## config.mk

```make
export PLATFORM = asap7
export DESIGN_NAME = rps_match_controller
export DESIGN_NICKNAME = d
export VERILOG_FILES = /design/src/rtl/rps_match_controller.sv
export SDC_FILE = /design/constraint.sdc
export NUM_CORES = 1
export LEC_CHECK = 0
export ABC_AREA = 1
export ABC_CLOCK_PERIOD_IN_PS = 394
export BUFFER_PORTS_ARGS = -buffer_cell BUFx2_ASAP7_75t_R
export CAP_MARGIN = 30
export CORE_MARGIN = 1.2
export CORE_UTILIZATION = 40
export CORNER = TC
export DETAILED_ROUTE_END_ITERATION = 6
export GPL_TIMING_DRIVEN = 0
export SETUP_SLACK_MARGIN = 30.0
export SYNTH_ARGS = -nofsm -noshare
export SYNTH_HDL_FRONTEND = slang
export SYNTH_SLANG_ARGS = --single-unit
```

## constraint.sdc

```tcl
# times in ps, capacitances in fF
create_clock -name CLK -period 394 [get_ports CLK]
set_input_delay 39.4 -clock CLK [delete_from_list [all_inputs] [get_ports CLK]]
set_output_delay 39.4 -clock CLK [all_outputs]
set_load 2 [all_outputs]
```

## src/rtl/rps_match_controller.sv

```systemverilog
`default_nettype none
// ============================================================================
// Module   : rps_match_controller
// Purpose  : Best-of-N rock-paper-scissors match sequencer with debounced moves
// Revision : 1.0
// ============================================================================
module rps_match_controller #(
  parameter int ROUNDS_TO_WIN   = 2,
  parameter int DEBOUNCE_CYCLES = 120000,
  parameter int REVEAL_CYCLES   = 12000000,
  parameter int FLASH_BIT       = 20
) (
  input  logic       CLK,
  input  logic       RST_N,
  input  logic       btn_rock,
  input  logic       btn_paper,
  input  logic       btn_scissors,
  output logic [2:0] leds,
  output logic [1:0] person_move,
  output logic [1:0] computer_move,
  output logic [2:0] person_score,
  output logic [2:0] computer_score,
  output logic       match_over,
  output logic       person_won_match
);

  localparam int DEB_W = $clog2(DEBOUNCE_CYCLES + 1);
  localparam int REV_W = $clog2(REVEAL_CYCLES + 1);
  localparam logic [DEB_W-1:0] DEB_LAST  = DEB_W'(DEBOUNCE_CYCLES - 1);
  localparam logic [REV_W-1:0] REV_LAST  = REV_W'(REVEAL_CYCLES - 1);
  localparam logic [2:0]       WIN_SCORE = 3'(ROUNDS_TO_WIN);

  localparam logic [1:0] ST_IDLE      = 2'd0;
  localparam logic [1:0] ST_REVEAL    = 2'd1;
  localparam logic [1:0] ST_RELEASE   = 2'd2;
  localparam logic [1:0] ST_MATCH_END = 2'd3;

  localparam logic [2:0] RES_PERSON   = 3'b001;
  localparam logic [2:0] RES_COMPUTER = 3'b010;
  localparam logic [2:0] RES_TIE      = 3'b100;
  localparam logic [2:0] ATTRACT_ON   = 3'b011;
  localparam logic [2:0] ATTRACT_OFF  = 3'b100;

  logic [2:0]       sync1_q, sync1_d, sync2_q, sync2_d, prev_q, prev_d;
  logic [DEB_W-1:0] deb_cnt_q, deb_cnt_d;
  logic [2:0]       stable_q, stable_d;
  logic [1:0]       mod3_q, mod3_d;
  logic [FLASH_BIT:0] flash_q, flash_d;
  logic [1:0]       state_q, state_d;
  logic [REV_W-1:0] rev_cnt_q, rev_cnt_d;
  logic [2:0]       leds_q, leds_d;
  logic [1:0]       person_move_q, person_move_d, computer_move_q, computer_move_d;
  logic [2:0]       person_score_q, person_score_d, computer_score_q, computer_score_d;
  logic             seen_press_q, seen_press_d;

  logic [1:0] pick_move;
  logic [1:0] cpu_move;
  logic [2:0] round_result;

  // Several buttons at once resolve to the highest-priority move.
  always_comb begin
    pick_move = 2'd0;
    if (stable_q[2])      pick_move = 2'd1;
    else if (stable_q[1]) pick_move = 2'd2;
    else if (stable_q[0]) pick_move = 2'd3;
  end

  assign cpu_move = mod3_q + 2'd1;

  always_comb begin
    round_result = RES_COMPUTER;
    if (pick_move == cpu_move)
      round_result = RES_TIE;
    else if ((pick_move == 2'd1 && cpu_move == 2'd3) ||
             (pick_move == 2'd2 && cpu_move == 2'd1) ||
             (pick_move == 2'd3 && cpu_move == 2'd2))
      round_result = RES_PERSON;
  end

  always_comb begin
    sync1_d = {btn_rock, btn_paper, btn_scissors};
    sync2_d = sync1_q;
    prev_d  = sync2_q;

    if (sync2_q != prev_q)       deb_cnt_d = '0;
    else if (deb_cnt_q == DEB_LAST) deb_cnt_d = deb_cnt_q;
    else                         deb_cnt_d = deb_cnt_q + 1'b1;

    stable_d = stable_q;
    if (sync2_q == prev_q && deb_cnt_q == DEB_LAST)
      stable_d = sync2_q;

    mod3_d  = (mod3_q == 2'd2) ? 2'd0 : mod3_q + 2'd1;
    flash_d = flash_q + 1'b1;

    state_d          = state_q;
    rev_cnt_d        = rev_cnt_q;
    leds_d           = leds_q;
    person_move_d    = person_move_q;
    computer_move_d  = computer_move_q;
    person_score_d   = person_score_q;
    computer_score_d = computer_score_q;
    seen_press_d     = seen_press_q;

    case (state_q)
      ST_IDLE: begin
        leds_d = flash_q[FLASH_BIT] ? ATTRACT_ON : ATTRACT_OFF;
        if (stable_q != 3'b000) begin
          person_move_d   = pick_move;
          computer_move_d = cpu_move;
          leds_d          = round_result;
          rev_cnt_d       = '0;
          state_d         = ST_REVEAL;
          if (round_result == RES_PERSON && person_score_q != WIN_SCORE)
            person_score_d = person_score_q + 3'd1;
          if (round_result == RES_COMPUTER && computer_score_q != WIN_SCORE)
            computer_score_d = computer_score_q + 3'd1;
        end
      end
      ST_REVEAL: begin
        if (rev_cnt_q == REV_LAST) begin
          rev_cnt_d = '0;
          state_d   = ST_RELEASE;
        end else begin
          rev_cnt_d = rev_cnt_q + 1'b1;
        end
      end
      ST_RELEASE: begin
        if (stable_q == 3'b000) begin
          seen_press_d = 1'b0;
          if (person_score_q == WIN_SCORE || computer_score_q == WIN_SCORE)
            state_d = ST_MATCH_END;
          else
            state_d = ST_IDLE;
        end
      end
      ST_MATCH_END: begin
        leds_d = flash_q[FLASH_BIT] ?
                 ((person_score_q == WIN_SCORE) ? RES_PERSON : RES_COMPUTER) : 3'b000;
        // Exit needs a full press-and-release so the last round's button can't end the match.
        if (stable_q != 3'b000) begin
          seen_press_d = 1'b1;
        end else if (seen_press_q) begin
          seen_press_d     = 1'b0;
          person_move_d    = 2'd0;
          computer_move_d  = 2'd0;
          person_score_d   = 3'd0;
          computer_score_d = 3'd0;
          state_d          = ST_IDLE;
        end
      end
      default: state_d = ST_IDLE;
    endcase
  end

  always_ff @(posedge CLK or negedge RST_N) begin
    if (!RST_N) begin
      sync1_q          <= 3'b000;
      sync2_q          <= 3'b000;
      prev_q           <= 3'b000;
      deb_cnt_q        <= '0;
      stable_q         <= 3'b000;
      mod3_q           <= 2'd0;
      flash_q          <= '0;
      state_q          <= ST_IDLE;
      rev_cnt_q        <= '0;
      leds_q           <= ATTRACT_ON;
      person_move_q    <= 2'd0;
      computer_move_q  <= 2'd0;
      person_score_q   <= 3'd0;
      computer_score_q <= 3'd0;
      seen_press_q     <= 1'b0;
    end else begin
      sync1_q          <= sync1_d;
      sync2_q          <= sync2_d;
      prev_q           <= prev_d;
      deb_cnt_q        <= deb_cnt_d;
      stable_q         <= stable_d;
      mod3_q           <= mod3_d;
      flash_q          <= flash_d;
      state_q          <= state_d;
      rev_cnt_q        <= rev_cnt_d;
      leds_q           <= leds_d;
      person_move_q    <= person_move_d;
      computer_move_q  <= computer_move_d;
      person_score_q   <= person_score_d;
      computer_score_q <= computer_score_d;
      seen_press_q     <= seen_press_d;
    end
  end

  assign leds             = leds_q;
  assign person_move      = person_move_q;
  assign computer_move    = computer_move_q;
  assign person_score     = person_score_q;
  assign computer_score   = computer_score_q;
  assign match_over       = (state_q == ST_MATCH_END);
  assign person_won_match = match_over && (person_score_q == WIN_SCORE);

endmodule
`default_nettype wire

```

Yosys cells after proc, flatten, opt, wreduce, memory -nomap -nowiden. Cells that the tools add are included.

Reduce and logical (&&, ||, !) cells: 22. Equal/unequal tests: 29. Add/sub/neg operators: 6. Multiplexer cells: 38.

Operator list (number): 2-to-1 mux 24 bit (2); case mux 24 bit (2 select lines) (1); 2-to-1 mux 17 bit (2); 2-to-1 mux 2 bit (15); 2-to-1 mux 3 bit (9); adder 24 x 1 -> 24 bit, second input constant (1); == test 24 bit, second input constant (1); adder 21 x 1 -> 21 bit, second input constant (1); case mux 3 bit (2 select lines) (3); adder 17 x 1 -> 17 bit, second input constant (1); == test 17 bit, second input constant (1); AND reduction 5 bit (3); == test 2 bit, second input constant (7); != test 2 bit, second input constant (7); == test 3 x 2 -> 1 bit, second input constant (3); case mux 2 bit (2 select lines) (2); case mux 2 bit (4 select lines) (1); logical AND 1 bit (7); adder 3 x 1 -> 3 bit, second input constant (2); == test 2 x 1 -> 1 bit, second input constant (3); != test 3 x 2 -> 1 bit, second input constant (2); nonzero test 2 bit (3); AND reduction 2 bit (2); AND reduction 4 bit (1); other kinds (12) (15).

Logic and storage cells: 110. Bits of input ports: 5. Flip-flop bits (word level): 92. Output and inout port bits: 15.

Depth between registers and ports, before layout. Gate-level depths: netlist (run 1).

Depth in word-level cells: 14. Mapped depth: 10.

Worst setup path before layout (run 1). No wires, ideal clock.

Path kind: reg-to-reg. From: reg sync2_q[2] (netlist: prev_d[2]). To: reg stable_q[2]. Stages on the path, launching flop included: 9. Path buffers: 1. Arrival time: 246.9 ps. Slack: 118.5 ps. Path through: DFFASRHQNx1 XOR2x2 NOR2x2 NAND2x2 NOR3x1 NAND2x2 BUFx12f NAND2x2 OAI21x1.

Longest elaborated chain between the ends: 2.

Ends and longest elaborated chain: from (decl) (RTL line 44) `logic [2:0] sync1_q, sync1_d, sync2_q, sync2_d, prev_q, prev_d;`; from (signal assigned) (RTL line 175) `sync2_q <= sync2_d;`; == test 3 bit (RTL line 90) `if (sync2_q == prev_q && deb_cnt_q == DEB_LAST)`; logical AND 1 bit (RTL line 90); to (signal assigned) (RTL line 178) `stable_q <= stable_d;`; to (decl) (RTL line 46) `logic [2:0] stable_q, stable_d;`.

Parallel ways exist; a longest one is shown, timed or not. A chain may end at the register's enable or synchronous reset.

Worst setup path after layout (run 1).
From: reg state_q[1]. To: out person_won_match.

Longest elaborated chain between the ends: 2.

Ends and longest elaborated chain: from (decl) (RTL line 49) `logic [1:0] state_q, state_d;`; from (signal assigned) (RTL line 181) `state_q <= state_d;`; == test 2 bit (RTL line 197) `assign match_over = (state_q == ST_MATCH_END);`; logical AND 1 bit (RTL line 198) `assign person_won_match = match_over && (person_score_q == WIN_SCORE);`; to (decl) (RTL line 24) `output logic person_won_match`.

No other way between the ends.

==> out/summary.txt, run 1 <==
DRT Wirelength - 1.22 mm
Share of cells above drive strength 1 - 22.2%
Synth Register Bits - 92
WS Path Type - reg -> out
Worst Hold Class - in -> async
Synth area leader - DFFASRHQNx1
Clock root cell - BUFx4
WL M3 - 655 um
Tmin final - 327 ps
CP Cell Sequence - NOR2x1, BUFx2, AND2x2, BUFx2
Distinct cells, synth - 37
Leakage - 65.7 nW
Gate count of the mapped netlist - 526
CTS tree - built
Peak VDD IR - 2.05 mV
CTS buffer count - 9
Top sig layer - M5
GR Overflow Total - 0
Area contributors post-synth - DFFASRHQNx1 (46%), NAND2x1 (7.0%), NOR2x1 (6.9%)
H-tree depth - 3
Pin count of the biggest net entering global routing - 47
Cell repeated most along the worst path - BUFx2
Post-CTS Setup Repair Bufs - 0
Post-Syn Area - 76.3 um2
Hold Slack - 8.41 ps
Die width - 16.2 um
Highest cell delay on the worst timing path - 90 ps
Fin crit share - 83.0%
Worst setup SP type - flip-flop
Arrival time at the worst endpoint - 288 ps
Bufs and invs on worst path - 2
Delay-heaviest family, CP - flip-flops
Starting density of the core - 41.1%
Clk_skew - 4.93 ps
Slew @ Worst Pin - 89.5 ps
Area occupied by multi-input gates - 36.6 um2
CP Capture Type - output port
Clock sink count - 92
Port Buffers - 19
DR vias - 4652
Syn. warnings - 1
Setup_tns - 0 ps
Final setup vio count - 0
Nets - 666
M4 wire length - 55 um
Row count - 50
Vias per cell - 6.07
Register area - 34.9 um2
Total GRT Usage - 6.03%
Endpoints failing hold - 0
Power density cells - 4040 nW/um2
Crit path required time - 355 ps
First-pass detailed-route iteration total - 4
Max Fclk - 3060 MHz
1st-iter DRT viols - 135
Critical-path maximum fanout - 10
Drc violations - 0
Die height - 16.2 um
Ant. Diodes - 0
Routed Antenna Nets - 0
Io pins - 20
Vias in the first global route - 4548
Total core area - 186 um2
Fill cell count - 971
Seq/Total Area, Yosys - 45.7%
HPWL after DPL - 923 um
Critical-path top delay cell - DFFASRHQNx1
CTS clk-pin slew, worst paths - 29 ps
Die area - 263 um2
Max Cap Viol - 0
First-pass GRT wire length - 2.11 mm
Wire per inst - 1.60 um
Yosys top cell area share - 45.7%
Unrepaired setup endpoints after global routing - false
Syn avg cell area - 0.145 um2
CTS max path bufs - 2
Slew headroom - 72.0%
Area Growth Syn to Fin - 15.4%
M2 Routed Length - 495 um
Final-report max-slew violation count - 0
Total power - 355 uW
GP Congestion - 0.523
Skew-Pair Late Insertion Delay - 67 ps
Status - finished, final reports clean
-- cell families (layout without fill, tap and decap cells) --
group / Yosys count / after routing / share of synthesized area (%)
AND/OR/NAND/NOR: 204 / 204 / 26.1
AO/OA/AOI/OAI: 102 / 102 / 15.1
buffers and inverters: 95 / 144 / 6.32
flip-flops: 92 / 92 / 45.7
XOR/XNOR: 32 / 32 / 6.74
other: 1 / 92 / 0.0573
-- registers in the layout (all words and copies together), names as in the netlist --
| signal | flops |
|---|---|
| rev_cnt_q | 24 |
| state_q | 2 |
| computer_move | 2 |
| prev_d | 3 |
| flash_q | 21 |
| deb_cnt_q | 17 |
| stable_q | 3 |
| computer_score | 3 |
| seen_press_q | 1 |
| mod3_q | 2 |
| leds | 3 |
| person_score | 3 |
| sync1_q | 3 |
| prev_q | 3 |
| person_move | 2 |
-- layout by cell type, fill, tap and decap left out, types with 2 or more instances in the layout --
master / count
AND3x1: 19
BUFx8: 2
NAND3x1: 7
AND2x2: 20
INVx1: 81
NOR3x1: 3
BUFx3: 5
BUFx4: 9
OA21x2: 16
INVx3: 3
NOR2x1: 60
OR3x1: 5
AOI21x1: 15
OAI22x1: 4
DFFASRHQNx1: 92
OR4x1: 7
BUFx2: 31
AO21x1: 18
TIEHIx1: 92
AOI22x1: 2
INVx5: 3
XOR2x2: 23
NAND2x1: 61
NAND2x2: 6
AND4x1: 4
NOR2x2: 8
INVx2: 4
XNOR2x2: 8
AO32x1: 11
INVx6: 2
OAI21x1: 32
AO22x1: 2
-- where the power goes --
| part | internal [mW] | switching, mW | leakage [nW] |
|---|---|---|---|
| Combinational | 0.00704 | 0.0165 | 49.8 |
| Clock | 0.0668 | 0.102 | 2.24 |
| Sequential | 0.161 | 0.00137 | 13.6 |
| Total | 0.235 | 0.120 | 65.7 |
-- final cells by class --
| type | instances | share of cell area (%) |
|---|---|---|
| sequential | 92 | 39.6 |
| multi-input combinational | 338 | 41.5 |
| inverter | 88 | 4.54 |
| buffer | 7 | 0.944 |
| tie | 92 | 4.57 |
| clock buffer | 11 | 1.44 |
| tap | 100 | 3.31 |
| clock inverter | 5 | 0.613 |
| timing repair buffer | 33 | 3.44 |
-- Yosys cell counts --
cell and n:
AND3x4 1, OR2x2 1, AOI211x1 1, BUFx6f 1
NAND2x1 61, AND2x4 1, NOR2x2 8, AND2x2 20
NAND2x2 6, BUFx3 4, BUFx12f 1, OAI21x1 32
OAI22x1 4, TIEHIx1 1, OR3x1 5, AOI21x1 15
AOI221x1 1, OA21x2 16, INVx1 81, AOI22x1 2
DFFASRHQNx1 92, AO21x1 18, XNOR2x1 1, NOR3x1 3
NAND3x1 7, BUFx2 1, OR4x1 7, AO22x1 2
AO32x1 11, NAND3x2 1, NOR2x1 60, XNOR2x2 8
AND4x1 4, XOR2x2 23, AND3x1 19, INVx2 4
INVx3 3
-- what timing repair did --
item,4_1_cts,5_1_grt
resized for setup,0,0
hold endpoints to repair,20,0
hold buffers,12,0
-- worst paths after layout --
path | startpoint | endpoint | slack [ps] | cells past startpoint
max reg2reg | state_q[1] | rev_cnt_q[18] | 82 | 6
max | state_q[1] | person_won_match | 67 | 4
min reg2reg | sync1_q[2] | prev_d[2] | 45 | 1
min | RST_N | computer_score[1] | 8 | 4
max in group asynchronous | RST_N | leds[0] | 310 | 5
min in group CLK | btn_scissors | sync1_q[0] | 20 | 4
-- layer usage --
| metal | vias up | GRT usage [%] |
|---|---|---|
| M1 | 1853 | - |
| M2 | 2676 | 13.2 |
| M3 | 100 | 12.9 |
| M4 | 23 | 1.97 |
| M5 | 0 | 1.25 |
| M6 | 0 | 0 |
| M7 | - | 0 |
-- metrics by stage --
stage | utilization [%] | worst slack, ps | cell area [um2] | std cells
final | 47.4 | 67.0 | 88.0 | 766
after global routing | 47.4 | 50.8 | 88.0 | 766
after CTS | 47.4 | 63.5 | 88.0 | 766
after detailed placement | 45.9 | 79.1 | 85.4 | 738
after global placement | 45.5 | 82.2 | 84.6 | 736
after floorplan | - | 118 | 80.3 | 617
-- worst reg2reg max path, delay by kind of cell, from the launching register on --
| family | cells | stage delay, ps |
|---|---|---|
| flip-flops | 1 | 90 |
| AO/OA/AOI/OAI | 1 | 46 |
| buffers and inverters | 2 | 54 |
| AND/OR/NAND/NOR | 3 | 106 |
(Power assumes the default switching activity.)
==> run 2: changes to the inputs <==
--- a/config.mk
+++ b/config.mk
@@ -6,7 +6,7 @@
 export NUM_CORES = 1
 export LEC_CHECK = 0
 export ABC_AREA = 1
-export ABC_CLOCK_PERIOD_IN_PS = 394
+export ABC_CLOCK_PERIOD_IN_PS = 330
 export BUFFER_PORTS_ARGS = -buffer_cell BUFx2_ASAP7_75t_R
 export CAP_MARGIN = 30
 export CORE_MARGIN = 1.2
==> constraint.sdc (replaced) <==
# times in ps, capacitances in fF
create_clock -name CLK -period 330 [get_ports CLK]
set_input_delay 33 -clock CLK [delete_from_list [all_inputs] [get_ports CLK]]
set_output_delay 33 -clock CLK [all_outputs]
set_load 2 [all_outputs]
==> run 2 against run 1 <==
Compared with the run above: via count up 1.3%; final area rose by 2.0%; sequential share of layout area shrank 0.78 points; core utilization is 0.96 points higher; total power is 19% higher; register-to-register slack worse by 40 ps; die area did not move; hold slack improved by 4.8 ps; highest routed layer unchanged; flip-flop and latch count unchanged; global-route usage about the same; critical endpoint unchanged; combinational power rose by 22%.
==> out/summary.txt, run 2 (synthesis results as in run 1) <==
WL M3 - 666 um (+1.7%)
H-tree depth - 3 (unchanged)
Hold Slack - 13.2 ps (+4.81 ps)
Max Fclk - 3430 MHz
Total GRT Usage - 6.06% (+0.034 points)
Final setup vio count - 0 (unchanged)
Cell Area, Placed - 85.4 um2 (unchanged)
M2 Routed Length - 496 um (+0.20%)
Worst Hold Class - in -> reg
Max Cap Viol - 0 (unchanged)
Leakage - 69.7 nW (+6.0%)
GP Congestion - 0.523 (unchanged)
Share of cells above drive strength 1 - 24.6% (+2.3 points)
Vias in the first global route - 4583 (+0.77%)
Worst setup SP type - flip-flop
GR Overflow Total - 0 (unchanged)
WS Path Type - reg -> out
Area Growth Syn to Fin - 17.7%
HPWL after DPL - 923 um (unchanged)
Top sig layer - M5
CTS buffer count - 9 (unchanged)
Crit path required time - 297 ps (-58 ps)
Total power - 424 uW (+19%)
Port Buffers - 19 (unchanged)
Wire per inst - 1.58 um (-1.4%)
Io pins - 20 (unchanged)
DR vias - 4711 (+1.3%)
Die width - 16.2 um (unchanged)
Clock sink count - 92 (unchanged)
Critical-path maximum fanout - 10 (unchanged)
Slew @ Worst Pin - 77.0 ps (-12.5 ps)
Most flop-heavy register - rev_cnt_q
Power density cells - 4730 nW/um2 (+17%)
M4 wire length - 56 um (+1.8%)
CTS max path bufs - 2 (unchanged)
Final-report max-slew violation count - 0 (unchanged)
Arrival time at the worst endpoint - 259 ps (-29 ps)
Top Registers - rev_cnt_q (24), flash_q (21), deb_cnt_q (17)
Final Core Density - 48.3% (+0.96 points)
Drc violations - 0 (unchanged)
Unrepaired setup endpoints after global routing - true
First-pass detailed-route iteration total - 3 (-1)
Nets - 684 (+2.7%)
Row count - 50 (unchanged)
Vias per cell - 6.01 (-1.1%)
Number of flip-flops in the largest register - 24 (unchanged)
Fin crit share - 88.4%
CTS clk-pin slew, worst paths - 29 ps (about the same)
Fin area - 89.8 um2 (+2.0%)
Starting density of the core - 41.1% (unchanged)
Tmin final - 292 ps
Pin count of the biggest net entering global routing - 47 (unchanged)
CTS tree - built
Endpoints failing hold - 0 (unchanged)
Die height - 16.2 um (unchanged)
Clock root cell - BUFx4
1st-iter DRT viols - 137 (+1.5%)
Commonest non-fill, non-tap cells in the layout - DFFASRHQNx1 (92), TIEHIx1 (92), INVx1 (81)
Slew headroom - 75.9% (+3.9 points)
Setup_tns - 0 ps (unchanged)
Clk_skew - 4.91 ps (-0.0239 ps)
Ant. Diodes - 0 (unchanged)
Skew-Pair Late Insertion Delay - 67 ps (about the same)
CP Capture Type - output port
First-pass GRT wire length - 2.12 mm (+0.62%)
Die area - 263 um2 (unchanged)
Peak VDD IR - 2.46 mV (+20%)
Status - finished, final reports clean
Total core area - 186 um2 (unchanged)
Routed Antenna Nets - 0 (unchanged)
DRT Wirelength - 1.24 mm (+0.90%)
==> run 2: cell count changes in the layout (fill, tap and decap cells not counted), sizes merged <==
cell and delta:
BUF +18
==> run 2: worst paths after layout <==
path | cells past startpoint | to | slack (ps) | start
hold reg to reg | 1 | prev_d[2] | 45 | sync1_q[2]
setup / recovery | 4 | person_won_match | 38 | state_q[1]
setup reg to reg | 8 | stable_q[2] | 41 | prev_d[2]
max in group asynchronous | 6 | leds[0] | 236 | RST_N
min in group asynchronous | 5 | computer_score[1] | 16 | RST_N
hold / removal | 4 | sync1_q[0] | 13 | btn_scissors
==> run 2: what timing repair did <==
action / 4_1_cts / 5_1_grt
setup endpoints to repair: 8 / 6
hold buffers: 12 / 1
cloned: 0 / 0
hold endpoints to repair: 21 / 1
gates resized for setup: 2 / 2
pin swaps: 0 / 2
setup buffers: 5 / 12
==> run 2: routing by layer <==
metal	track usage (%)	vias to the layer above
M4	1.97	25
M1	-	1889
M5	1.25	0
M2	13.2	2683
M7	0	-
M6	0	0
M3	13.0	114
==> run 2: layout make-up <==
class	instances	area [um2]
Clock inverter	5	0.539
Timing Repair Buffer	51	4.65
Tie cell	92	4.02
Tap cell	100	2.92
Buffer	7	0.875
Inverter	88	3.99
Sequential cell	92	34.9
Clock buffer	11	1.27
Fill cell	974	96.1
Multi-Input combinational cell	338	36.7
==> run 2: through the flow <==
step           setup slack (ps)  cells
4_1_cts                    28.9    771
2_1_floorplan              54.5    617
3_5_place_dp               15.1    738
3_3_place_gp               18.2    736
5_1_grt                    26.3    784
6_report                   38.3    784
==> run 2: power by group <==
group          leakage [nW]  internal [mW]  switching (mW)
clock network          2.24         0.0797           0.122
registers              13.6          0.192         0.00159
logic                  53.8        0.00876          0.0199
total                  69.7          0.281           0.144
==> run 2: worst max-delay path, cell delays in order, from the launching register on <==
cell,delay [ps]
DFFASRHQNx1,85
NOR2x2,26
BUFx4f,30
AND2x2,26
BUFx2,22
